File: src/rtl/chip_order.sv
// chip_order: sequences a colour-chip order (red, then green, then blue) through a handshaking dispenser.
// Ports:
//   clk, reset          rising-edge clock, synchronous active-high reset
//   go                  one-cycle order request, accepted only when idle
//   red/green/blue_count  chips per colour, sampled with go
//   complete            dispenser done flag (cleared by the dispenser on any dispense change)
//   start               dispenser enable
//   dispense            colour code 00 red, 01 green, 10 blue, 11 idle
//   busy, done          order in progress / one-cycle end-of-order pulse
//   error               order ended by timeout, held until the next accepted go
//   chips_left          remaining red+green+blue chips
// Optional: define CHIP_ORDER_TIMEOUT_EN to bound each dispenser wait by TIMEOUT_CYCLES.
module chip_order #(
  parameter int TIMEOUT_CYCLES = 75000000
) (
  input  logic       clk,
  input  logic       reset,
  input  logic       go,
  input  logic [3:0] red_count,
  input  logic [3:0] green_count,
  input  logic [3:0] blue_count,
  input  logic       complete,
  output logic       start,
  output logic [1:0] dispense,
  output logic       busy,
  output logic       done,
  output logic       error,
  output logic [5:0] chips_left
);
  typedef enum logic [2:0] {IDLE, SELECT, ISSUE, WAIT_CLR, WAIT_DONE, RELEASE, FINISH} state_t;
  if (TIMEOUT_CYCLES < 2 || TIMEOUT_CYCLES > 134217728) begin : g_bad_timeout
    $error("TIMEOUT_CYCLES must fit the 27-bit timeout counter");
  end
  state_t state_q, state_d;
  logic [3:0] red_q, red_d, grn_q, grn_d, blu_q, blu_d;
  logic [1:0] sel_q, sel_d;
  logic       tmo_hit;
  always_comb begin
    state_d = state_q;
    red_d = red_q;
    grn_d = grn_q;
    blu_d = blu_q;
    sel_d = sel_q;
    case (state_q)
      IDLE: if (go) begin
        red_d = red_count;
        grn_d = green_count;
        blu_d = blue_count;
        state_d = SELECT;
      end
      SELECT: begin
        sel_d = red_q != 4'd0 ? 2'b00 : grn_q != 4'd0 ? 2'b01 : 2'b10;
        state_d = (red_q | grn_q | blu_q) == 4'd0 ? FINISH : ISSUE;
      end
      ISSUE: state_d = WAIT_CLR;
      WAIT_CLR: state_d = !complete ? WAIT_DONE : tmo_hit ? FINISH : WAIT_CLR;
      WAIT_DONE: if (complete) begin
        red_d = (sel_q == 2'b00 && red_q != 4'd0) ? red_q - 4'd1 : red_q;
        grn_d = (sel_q == 2'b01 && grn_q != 4'd0) ? grn_q - 4'd1 : grn_q;
        blu_d = (sel_q == 2'b10 && blu_q != 4'd0) ? blu_q - 4'd1 : blu_q;
        state_d = RELEASE;
      end else if (tmo_hit) begin
        state_d = FINISH;
      end
      RELEASE: state_d = SELECT;
      FINISH: state_d = IDLE;
      default: state_d = IDLE;
    endcase
  end
  always_ff @(posedge clk) begin
    if (reset) begin
      state_q <= IDLE;
      red_q <= '0;
      grn_q <= '0;
      blu_q <= '0;
      sel_q <= 2'b11;
    end else begin
      state_q <= state_d;
      red_q <= red_d;
      grn_q <= grn_d;
      blu_q <= blu_d;
      sel_q <= sel_d;
    end
  end
`ifdef CHIP_ORDER_TIMEOUT_EN
  logic [26:0] tmo_q, tmo_d;
  logic        err_q, err_d;
  logic        waiting;
  assign waiting = state_q inside {WAIT_CLR, WAIT_DONE};
  assign tmo_hit = waiting && tmo_q == 27'(TIMEOUT_CYCLES - 1);
  // counter restarts on every entry into a wait state
  always_comb begin
    tmo_d = (waiting && state_d == state_q) ? tmo_q + 27'd1 : 27'd0;
    err_d = (state_q == IDLE && go) ? 1'b0 : (tmo_hit && state_d == FINISH) ? 1'b1 : err_q;
  end
  always_ff @(posedge clk) begin
    if (reset) begin
      tmo_q <= '0;
      err_q <= 1'b0;
    end else begin
      tmo_q <= tmo_d;
      err_q <= err_d;
    end
  end
  assign error = err_q;
`else
  assign tmo_hit = 1'b0;
  assign error = 1'b0;
`endif
  // dispense drops to 11 in RELEASE so a repeat colour is still seen as a code change
  assign start = state_q inside {ISSUE, WAIT_CLR, WAIT_DONE, RELEASE};
  assign dispense = state_q inside {ISSUE, WAIT_CLR, WAIT_DONE} ? sel_q : 2'b11;
  assign busy = state_q != IDLE && state_q != FINISH;
  assign done = state_q == FINISH;
  assign chips_left = {2'b00, red_q} + {2'b00, grn_q} + {2'b00, blu_q};
endmodule

File: config.mk
export PLATFORM = asap7
export DESIGN_NAME = chip_order
export DESIGN_NICKNAME = d
export VERILOG_FILES = /design/src/rtl/chip_order.sv
export SDC_FILE = /design/constraint.sdc
export NUM_CORES = 1
export LEC_CHECK = 0
export BUFFER_PORTS_ARGS = -buffer_cell BUFx2_ASAP7_75t_R
export CORE_MARGIN = 1.5
export CORE_UTILIZATION = 45
export CORNER = WC
export DETAILED_ROUTE_END_ITERATION = 12
export HOLD_SLACK_MARGIN = 12.0
export PLACE_DENSITY = 0.67
export SLEW_MARGIN = 10
export SYNTH_ARGS = -nofsm -noshare
export SYNTH_HDL_FRONTEND = slang
export SYNTH_SLANG_ARGS = --single-unit
File: constraint.sdc
# times in ps, capacitances in fF
create_clock -name clk -period 552 [get_ports clk]
set_input_delay 55.2 -clock clk [delete_from_list [all_inputs] [get_ports clk]]
set_output_delay 55.2 -clock clk [all_outputs]
set_load 1 [all_outputs]
==> impl_summary.txt, run 1 <==
----------------------------------------------------
[Layout]
  Number of diodes ... 0
  Highest-count cells in the layout ignoring fill and taps ... 43 x BUFx2_ASAP7_75t_R, 23 x INVx1_ASAP7_75t_R, 21 x AO21x1_ASAP7_75t_R
  Filler cell count ... 243
  Area Overhead vs Synth ... 16.5%
  Most common cell after layout, fill and taps aside ... BUFx2_ASAP7_75t_R
  Core Util, Final ... 53.7%
  Layout cell share with drive strength beyond 1 ... 36.3%
  NumNets Final ... 223

[Clock tree]
  Clock slew seen by the registers of the worst setup and hold paths ... 51 ps
  Level count of the clock H-tree ... 1
  CTS tree ... done
  Hold bufs inserted after CTS ... 0
  Root Buffer Master ... BUFx2_ASAP7_75t_R
  TritonCTS buffer count ... 3
  TritonCTS Sinks ... 17
  Clock network latency to the later pin of the worst-skew pair ... 68 ps
  Maximum root-to-sink buffer count ... 2

[Worst setup path]
  Crit path buffers/inverters ... 3
  Largest incremental delay on the critical path ... 91 ps
  Cell with the largest stage delay on the worst path ... DFFHQNx1_ASAP7_75t_R
  Worst path top cell family by delay ... adder cells
  Critical path's most frequent cell ... MAJx2_ASAP7_75t_R
  CP startpoint kind ... flop
  Highest fanout seen on the critical path ... 2
  Worst EP required ... 497 ps
  Cells along the critical path ... INVx1 > FAx1 > OR2x2 > MAJx2 > INVx2 > MAJx2 > XOR2x2 > BUFx3
  Arrival time of data at the critical path endpoint ... 495 ps
  Worst Setup End Kind ... output port
  Critical path class ... flop to output port

[Floorplanning]
  Width of the die ... 9.61 um
  Core area ... 42.7 um2
  Count of pins on the block boundary ... 28
  Initial Util ... 46.0%
  Die area ... 92.3 um2
  Std-Cell Rows ... 24
  Height of the chip ... 9.61 um

[Detailed routing]
  M4 WL post-DR ... 36 um
  1st-iter DRT viols ... 35
  Routed Antenna Nets ... 0
  Via-to-Cell Ratio ... 6.39
  Total routed wire length on the M2 layer ... 146 um
  Wire length on M3 ... 213 um
  Wirelength, routed ... 413 um
  DRC violation count after routing ... 0
  Total via count after detailed routing ... 1591
  1st-pass router iterations ... 2
  Detail-routed net length per standard cell ... 1.66 um

[Power]
  Part of the power in the clock network ... 11.5%
  Fraction of power consumed by combinational cells ... 56.5%
  Switching component of the power ... 51.3 uW
  Worst-case vdd ir drop ... 1.19 mV
  Power density normalized to cell area ... 5890 nW/um2
  Internal power ... 83.5 uW
  Power after layout ... 135 uW
  Part of the power in registers ... 32.0%
  Switching share of total power ... 38.0%
  Leakage power ... 0.271 uW

[Yosys]
  Mapped Nets ... 195
  Share of the yosys chip area belonging to registers ... 25.2%
  Total of flip-flops plus latches after synthesis ... 17
  Number of distinct library cell variants in the gate-level netlist after synthesis ... 27
  Cell Area, Synth ... 19.7 um2
  Total of warnings raised by yosys ... 1
  Average footprint of a synthesized cell ... 0.113 um2
  Number of instances in the synthesized netlist ... 174

[STA]
  Hold Violations, Final ... 0
  Final-report setup violation count ... 0
  Least-Margin Pin Slew ... 188 ps
  Number of slew-limit violations in the final report ... 0
  Relative max-transition margin ... 41.2%
  Top achievable clock speed ... 1.82 GHz
  Fin crit share ... 99.7%
  Final worst clock skew ... 5.57 ps
  Total negative slack ... 0 ps
  Unrepaired setup endpoints after global routing ... yes
  Crit path time final ... 550 ps

[Global route]
  Global-route M3 utilization ... 12.1%
  Via count of the first global-routing pass ... 1496
  Largest net degree at the start of global routing ... 19
  Routing usage on M4 ... 1.86%
  M2 usage ... 11.1%
  Busiest layer in global routing ... M3
  Total global-route track usage ... 5.56%
  Grt total ovfl ... 0
  Wire length of the first global-routing pass ... 652 um

[Min path]
  Kind of path behind the tightest hold check ... primary input to flop

[Placed design]
  Number of input and output port buffers inserted ... 26
  DP Wirelength ... 310 um
  Final weighted congestion of routability-driven global placement ... 0.486

[Outcome]
  Status ... finished clean

[Run]
  Maxcap violations ... 0

----------------------------------------------------
==> tightest hold or removal path, delay by kind of cell <==
family | cells | cell delay, ps
buffers and inverters | 1 | 24
AO/OA/AOI/OAI | 1 | 26
AND/OR/NAND/NOR | 1 | 22
==> path summary, 6_finish.rpt <==
| kind | start | to | slack (ps) | depth (start not counted) |
|---|---|---|---|---|
| worst min register to register | red_q[0]$_SDFFE_PP0P_ | red_q[0]$_SDFFE_PP0P_ | 124 | 2 |
| worst max register to register | grn_q[1]$_SDFFE_PP0P_ | grn_q[0]$_SDFFE_PP0P_ | 139 | 7 |
| worst min-delay path | red_count[3] | red_q[3]$_SDFFE_PP0P_ | 32 | 3 |
| worst max-delay path | blu_q[1]$_SDFFE_PP0P_ | chips_left[4] | 2 | 8 |
==> metrics by stage <==
step / hold WS [ps] / cells / cell area (um2) / setup slack, ps
final: 32.1 / 249 / 22.9 / 1.70
after global routing: 29.9 / 249 / 22.9 / -12.0
after CTS: 30.1 / 243 / 22.3 / 0.415
after detailed placement: 113 / 234 / 21.7 / 60.1
after global placement: 113 / 234 / 21.7 / 71.4
after floorplan: 83.8 / 174 / 19.7 / 51.6
==> cell usage after synthesis <==
cell / count / area [um2]
BUFx2_ASAP7_75t_R: 14 / 1.02
OA211x2_ASAP7_75t_R: 5 / 0.583
FAx1_ASAP7_75t_R: 5 / 1.02
MAJx2_ASAP7_75t_R: 2 / 0.262
TIELOx1_ASAP7_75t_R: 1 / 0.0437
NAND2x1_ASAP7_75t_R: 9 / 0.787
AOI21x1_ASAP7_75t_R: 1 / 0.117
DFFHQNx1_ASAP7_75t_R: 17 / 4.96
XNOR2x2_ASAP7_75t_R: 1 / 0.160
OA31x2_ASAP7_75t_R: 2 / 0.437
OR2x2_ASAP7_75t_R: 2 / 0.175
AO21x1_ASAP7_75t_R: 21 / 1.84
INVx1_ASAP7_75t_R: 25 / 1.09
AND4x1_ASAP7_75t_R: 6 / 0.612
AND2x2_ASAP7_75t_R: 3 / 0.262
AND3x1_ASAP7_75t_R: 9 / 0.787
OAI21x1_ASAP7_75t_R: 1 / 0.117
OR2x4_ASAP7_75t_R: 1 / 0.117
BUFx6f_ASAP7_75t_R: 3 / 0.437
XOR2x2_ASAP7_75t_R: 4 / 0.642
AO22x1_ASAP7_75t_R: 2 / 0.262
AO32x1_ASAP7_75t_R: 11 / 1.28
NOR2x1_ASAP7_75t_R: 16 / 1.40
OR3x1_ASAP7_75t_R: 6 / 0.525
OA21x2_ASAP7_75t_R: 3 / 0.306
BUFx3_ASAP7_75t_R: 3 / 0.262
AND2x4_ASAP7_75t_R: 1 / 0.146
==> what timing repair did <==
action	4_1_cts	5_1_grt
setup buffers	5	6
hold endpoints to repair	0	0
pin swaps	2	7
resized for setup	0	5
endpoints found under the setup margin	3	3
==> power groups by stage <==
| stage | Sequential [uW] | Clock (uW) | Combinational [uW] |
|---|---|---|---|
| after global routing | 43.7 | 16.5 | 80.0 |
| after detailed placement | 45.5 | 0 | 68.6 |
| after global placement | 45.4 | 0 | 67.6 |
| after floorplan | 45.2 | 0 | 58.5 |
| after CTS | 43.7 | 15.5 | 72.1 |
| final | 43.3 | 15.5 | 76.3 |
==> cells by family after synthesis <==
kind of cell | Yosys count | share of synthesized area, %
AND/OR/NAND/NOR | 53 | 24.5
AO/OA/AOI/OAI | 46 | 25.1
buffers and inverters | 45 | 14.3
flip-flops | 17 | 25.2
adder cells (fa/ha/maj) | 7 | 6.53
XOR/XNOR | 5 | 4.08
other | 1 | 0.223
==> registers in the layout, summed over array words and instances (netlist names) <==
signal and flops:
red_q 4, blu_q 4, sel_q 2, grn_q 4, state_q 3
==> layout make-up <==
cell class / count / area (um2) / area share (%)
multi-input combinational: 111 / 11.8 / 51.7
sequential: 17 / 4.96 / 21.6
timing repair buffer: 43 / 3.25 / 14.2
tap: 48 / 1.40 / 6.11
inverter: 25 / 1.12 / 4.90
clock buffer: 4 / 0.292 / 1.27
tie: 1 / 0.0437 / 0.191
==> routing by layer <==
| metal | vias to the layer above | share of wire, % |
|---|---|---|
| M7 | - | 0 |
| M6 | 0 | 0 |
| M5 | 0 | 3.9 |
| M4 | 19 | 8.7 |
| M3 | 96 | 52 |
| M2 | 852 | 35 |
| M1 | 624 | - |
(Power assumes the default switching activity.)
==> run 2: changes to the inputs <==
- CORE_UTILIZATION: 45 -> 46
- CTS_BUF_LIST: default -> BUFx4_ASAP7_75t_R
- PLACE_DENSITY: 0.67 -> 0.68
==> run 2 against run 1 <==
  * Sequential power barely moved
  * Global-route usage barely moved
  * Critical path type unchanged
  * Die area fell by 1.5%
  * Critical endpoint unchanged
==> impl_summary.txt, run 2 (synthesis gave the netlist of run 1 again) <==
----------------------------------------------------
[Power]
  Switching component of the power ... 51.0 uW
  Part of the power in the clock network ... 14.0%
  Power density normalized to cell area ... 5970 nW/um2
  Part of the power in registers ... 31.3%
  Switching share of total power ... 36.8%
  Internal power ... 87.5 uW
  Fraction of power consumed by combinational cells ... 54.7%
  Worst-case vdd ir drop ... 1.83 mV
  Leakage power ... 0.281 uW

[Worst setup path]
  Largest incremental delay on the critical path ... 89 ps
  CP startpoint kind ... flop
  Highest fanout seen on the critical path ... 2
  Worst EP required ... 497 ps
  Cell with the largest stage delay on the worst path ... DFFHQNx1_ASAP7_75t_R
  Critical path class ... flop to output port
  Register-to-register setup slack ... 135 ps
  R2R cell count ... 5
  Worst Setup End Kind ... output port
  Cells along the critical path ... INVx2 > FAx1 > OR2x2 > MAJx2 > INVx2 > MAJx2 > XOR2x2 > BUFx3
  Origin of the critical flop-to-flop path ... state_q[1]$_SDFFE_PP0P_
  Arrival time of data at the critical path endpoint ... 482 ps
  Endpoint of the worst-slack reg-to-reg timing path ... blu_q[1]$_SDFFE_PP0P_
  First element of the critical path ... red_q[1]$_SDFFE_PP0P_

[Global route]
  Total global-route track usage ... 5.54%
  Grt total ovfl ... 0
  Wire length of the first global-routing pass ... 648 um
  Largest net degree at the start of global routing ... 19
  Via count of the first global-routing pass ... 1452

[Clock tree]
  TritonCTS buffer count ... 3
  TritonCTS Sinks ... 17
  Root Buffer Master ... BUFx4_ASAP7_75t_R
  Level count of the clock H-tree ... 1
  Clock slew seen by the registers of the worst setup and hold paths ... 31 ps
  Clock network latency to the later pin of the worst-skew pair ... 73 ps
  Maximum root-to-sink buffer count ... 2
  CTS tree ... done
  Hold bufs inserted after CTS ... 0

[Min path]
  Kind of path behind the tightest hold check ... primary input to flop
  Hold Path Depth ... 3
  Endpoint with the worst hold slack ... red_q[3]$_SDFFE_PP0P_
  Launch instance of the worst min-delay path ... red_count[3]

[STA]
  Relative max-transition margin ... 40.3%
  Least-Margin Pin Slew ... 191 ps
  Hold Violations, Final ... 0
  Number of slew-limit violations in the final report ... 0
  Top achievable clock speed ... 1.86 GHz
  Final worst clock skew ... 3.33 ps
  Final-report setup violation count ... 0
  Unrepaired setup endpoints after global routing ... yes
  Fin crit share ... 97.3%
  Crit path time final ... 537 ps
  Worst hold margin ... 30.3 ps

[Floorplanning]
  Core area ... 40.2 um2
  Height of the chip ... 9.54 um
  Die area ... 90.9 um2
  Initial Util ... 48.8%
  Std-Cell Rows ... 23
  Width of the die ... 9.54 um
  Count of pins on the block boundary ... 28

[Layout]
  Number of diodes ... 0
  Highest-count cells in the layout ignoring fill and taps ... 44 x BUFx2_ASAP7_75t_R, 22 x INVx1_ASAP7_75t_R, 21 x AO21x1_ASAP7_75t_R
  NumNets Final ... 227
  Area Overhead vs Synth ... 18.3%
  Layout cell share with drive strength beyond 1 ... 38.0%
  Core Util, Final ... 57.8%
  Registers with the most flip-flops ... blu_q: 4 flops, grn_q: 4 flops, red_q: 4 flops
  Final non-filler cell area ... 23.3 um2
  Most common cell after layout, fill and taps aside ... BUFx2_ASAP7_75t_R

[Placed design]
  Final weighted congestion of routability-driven global placement ... 0.487
  DP Wirelength ... 323 um
  Placed inst area ... 21.7 um2
  Number of input and output port buffers inserted ... 26

[Detailed routing]
  Detail-routed net length per standard cell ... 1.67 um
  Total via count after detailed routing ... 1590
  Wirelength, routed ... 420 um
  Routed Antenna Nets ... 0
  DRC violation count after routing ... 0
  M4 WL post-DR ... 43 um
  1st-iter DRT viols ... 23
  Via-to-Cell Ratio ... 6.33
  Wire length on M3 ... 217 um
  Highest metal layer used by the detailed router ... M5
  1st-pass router iterations ... 3
  Total routed wire length on the M2 layer ... 147 um

[Run]
  Maxcap violations ... 0

[Outcome]
  Status ... finished clean

----------------------------------------------------
## run 2: changes by cell type in the layout (fill, tap and decap cells not counted), sizes merged
| cell | delta |
|---|---|
| BUF | +4 |
## run 2: cell type report
class	count	area [um2]
inverter	25	1.14
tap	46	1.34
tie	1	0.0437
timing repair buffer	47	3.53
multi-input combinational	111	11.8
sequential	17	4.96
clock buffer	4	0.408
fill	230	17.0
## run 2: what timing repair did
action                                  in CTS  in global routing
setup buffers                                6                  8
endpoints found under the setup margin       3                  3
resized for setup                            0                  4
endpoints found under the hold margin        0                  0
pin swaps                                    2                  6
## run 2: metrics by stage
step / setup slack (ps) / TNS (ps) / std cells / total power (uW)
after detailed placement: 61.0 / 0 / 233 / 114
final: 14.8 / 0 / 251 / 139
after global placement: 70.9 / 0 / 233 / 113
after global routing: -7.32 / -9.16 / 251 / 144
after floorplan: 51.6 / 0 / 174 / 104
after CTS: 5.07 / 0 / 243 / 136
## run 2: how the worst max path moves through the flow
stage,endpoint,slack (ps),depth (start not counted)
floorplan,chips_left[4],52,8
global placement,chips_left[4],71,8
detailed placement,chips_left[4],61,8
finish,chips_left[4],15,8
global route,chips_left[4],-7,8
CTS,chips_left[4],5,8
## run 2: metal layers
layer | GRT usage [%] | vias to the layer above
M3 | 11.7 | 96
M6 | 0 | 0
M4 | 2.60 | 20
M1 | - | 632
M5 | 1.32 | 0
M2 | 11.2 | 842
M7 | 0 | -
## run 2: critical path: cells and delay by family, from the launching register on
kind	cells	cell delay (ps)
flip-flops	1	89
buffers and inverters	3	64
XOR/XNOR	1	41
AND/OR/NAND/NOR	1	52
adder cells (fa/ha/maj)	3	162
## run 2: power groups by stage
stage	logic [uW]	clock network (uW)	registers, uW
global route	79.6	20.4	43.8
floorplan	58.5	0	45.2
finish	75.9	19.5	43.5
CTS	73.0	19.5	43.7
global placement	67.7	0	45.5
detailed placement	68.9	0	45.6
==> run 3: changes to the inputs <==
- CELL_PAD_IN_SITES_DETAIL_PLACEMENT: default -> 1
- CELL_PAD_IN_SITES_GLOBAL_PLACEMENT: default -> 1
- CORE_UTILIZATION: 46 -> 44
- PLACE_DENSITY: 0.68 -> 0.82
==> run 3 against run 2 <==
  * First-iteration DRC count rose by 74%
  * Largest cell class unchanged
  * Clock power rose by 2%
  * Critical path depth did not move
  * Flip-flop and latch count did not move
  * Combinational power fell by 0.8%
  * Sequential power barely moved
  * Setup slack got worse by 5.6 ps
  * Largest power group unchanged
  * Fmax fell by 1.0%
  * Cell count did not move
==> impl_summary.txt, run 3 (synthesis gave the netlist of run 1 again) <==
----------------------------------------------------
[Min path]
  Kind of path behind the tightest hold check ... primary input to flop

[Worst setup path]
  Largest incremental delay on the critical path ... 85 ps
  Worst EP required ... 497 ps
  Highest fanout seen on the critical path ... 2
  Cell with the largest stage delay on the worst path ... DFFHQNx1_ASAP7_75t_R
  Critical path class ... flop to output port
  CP startpoint kind ... flop
  Worst path top cell family by delay ... adder cells
  Critical path's most frequent cell ... MAJx2_ASAP7_75t_R
  Worst Setup End Kind ... output port
  Crit path buffers/inverters ... 3
  Arrival time of data at the critical path endpoint ... 488 ps
  Cells along the critical path ... INVx1 > FAx1 > OR2x2 > MAJx2 > INVx2 > MAJx2 > XOR2x2 > BUFx3

[Floorplanning]
  Die area ... 93.8 um2
  Width of the die ... 9.68 um
  Height of the chip ... 9.68 um
  Initial Util ... 45.7%
  Std-Cell Rows ... 24
  Core area ... 43.0 um2
  Count of pins on the block boundary ... 28

[STA]
  Relative max-transition margin ... 40.2%
  Hold Violations, Final ... 0
  Final-report setup violation count ... 0
  Number of slew-limit violations in the final report ... 0
  Final worst clock skew ... 3.94 ps
  Fin crit share ... 98.3%
  Least-Margin Pin Slew ... 191 ps
  Top achievable clock speed ... 1.84 GHz
  Worst hold margin ... 30.5 ps
  Total negative slack ... 0 ps
  Unrepaired setup endpoints after global routing ... yes
  PnR worst setup slack ... 9.14 ps
  Crit path time final ... 543 ps

[Placed design]
  Number of input and output port buffers inserted ... 26
  Pre-CTS setup slack ... 49.6 ps
  Final weighted congestion of routability-driven global placement ... 0.484
  DP Wirelength ... 353 um

[Power]
  Power density normalized to cell area ... 6010 nW/um2
  Power after layout ... 139 uW
  Worst-case vdd ir drop ... 1.50 mV
  Leakage power ... 0.275 uW

[Clock tree]
  Clock slew seen by the registers of the worst setup and hold paths ... 33 ps
  Clock network latency to the later pin of the worst-skew pair ... 74 ps
  Level count of the clock H-tree ... 1
  CTS tree ... done
  TritonCTS buffer count ... 3
  Maximum root-to-sink buffer count ... 2
  Root Buffer Master ... BUFx4_ASAP7_75t_R
  TritonCTS Sinks ... 17

[Detailed routing]
  1st-iter DRT viols ... 40
  Routed Antenna Nets ... 0
  Total via count after detailed routing ... 1603
  DRC violation count after routing ... 0
  Detail-routed net length per standard cell ... 1.78 um
  Via-to-Cell Ratio ... 6.39
  1st-pass router iterations ... 2
  Wirelength, routed ... 448 um

[Layout]
  Number of diodes ... 0
  Most common cell after layout, fill and taps aside ... BUFx2_ASAP7_75t_R
  Registers with the most flip-flops ... blu_q: 4 flops, grn_q: 4 flops, red_q: 4 flops
  Highest-count cells in the layout ignoring fill and taps ... 42 x BUFx2_ASAP7_75t_R, 24 x INVx1_ASAP7_75t_R, 21 x AO21x1_ASAP7_75t_R
  Core Util, Final ... 53.6%
  Area Overhead vs Synth ... 17.4%
  Layout cell share with drive strength beyond 1 ... 36.5%
  NumNets Final ... 225

[Global route]
  Total global-route track usage ... 5.99%
  Via count of the first global-routing pass ... 1549
  Grt total ovfl ... 0
  Largest net degree at the start of global routing ... 19
  Wire length of the first global-routing pass ... 708 um

[Outcome]
  Status ... finished clean

[Run]
  Maxcap violations ... 0

----------------------------------------------------
## run 3: area by class of cell
| class | instances | area [um2] |
|---|---|---|
| fillers | 335 | 20.0 |
| multi-input cells | 111 | 11.8 |
| flip-flops and latches | 17 | 4.96 |
| repair buffers | 45 | 3.32 |
| well taps | 48 | 1.40 |
| inverters | 25 | 1.11 |
| clock buffers | 4 | 0.408 |
| tie cells | 1 | 0.0437 |
## run 3: power by group
part | switching, uW | leakage (uW) | internal, uW | total (uW)
clock | 9.74 | 0.00660 | 10.2 | 19.9
combinational | 35.8 | 0.221 | 39.3 | 75.3
sequential | 6.05 | 0.0471 | 37.5 | 43.6
total | 51.6 | 0.275 | 86.9 | 139
## run 3: path summary, 6_finish.rpt
kind / start / endpoint / slack [ps] / cells past startpoint
setup reg to reg: state_q[1]$_SDFFE_PP0P_ / grn_q[1]$_SDFFE_PP0P_ / 138 / 5
hold / removal: red_count[3] / red_q[3]$_SDFFE_PP0P_ / 31 / 3
setup / recovery: grn_q[1]$_SDFFE_PP0P_ / chips_left[4] / 9 / 8
hold reg to reg: state_q[2]$_SDFFE_PP0P_ / state_q[1]$_SDFFE_PP0P_ / 123 / 2
## run 3: worst register-to-register path, stage delays in order, from the launching register on
cell and delay, ps:
DFFHQNx1_ASAP7_75t_R 122, AND2x4_ASAP7_75t_R 55, NAND2x1_ASAP7_75t_R 91, NOR2x1_ASAP7_75t_R 48, AO21x1_ASAP7_75t_R 40, AO32x1_ASAP7_75t_R 53
## run 3: metrics by stage
| step | instance area, um2 | instances |
|---|---|---|
| 3_3_place_gp | 21.7 | 235 |
| 5_1_grt | 23.1 | 251 |
| 3_5_place_dp | 21.7 | 235 |
| 2_1_floorplan | 19.7 | 174 |
| 6_report | 23.1 | 251 |
| 4_1_cts | 22.7 | 247 |
## run 3: per-layer routing
metal  vias up  routed length [um]  track usage, %  share of wire [%]
M2         848                 158            12.0                 35
M3         108                 235            13.4                 52
M1         628                   -               -                  -
M4          19                  42            2.01                9.4
M5           0                  12            1.16                2.7
M6           0                   0               0                  0
M7           -                   0               0                  0
## run 3: timing repair
| action | 4_1_cts | 5_1_grt |
|---|---|---|
| setup endpoints to repair | 2 | 3 |
| setup buffers | 8 | 4 |
| pin swaps | 3 | 2 |
| hold buffers | 0 | 0 |
| resized for setup | 0 | 3 |
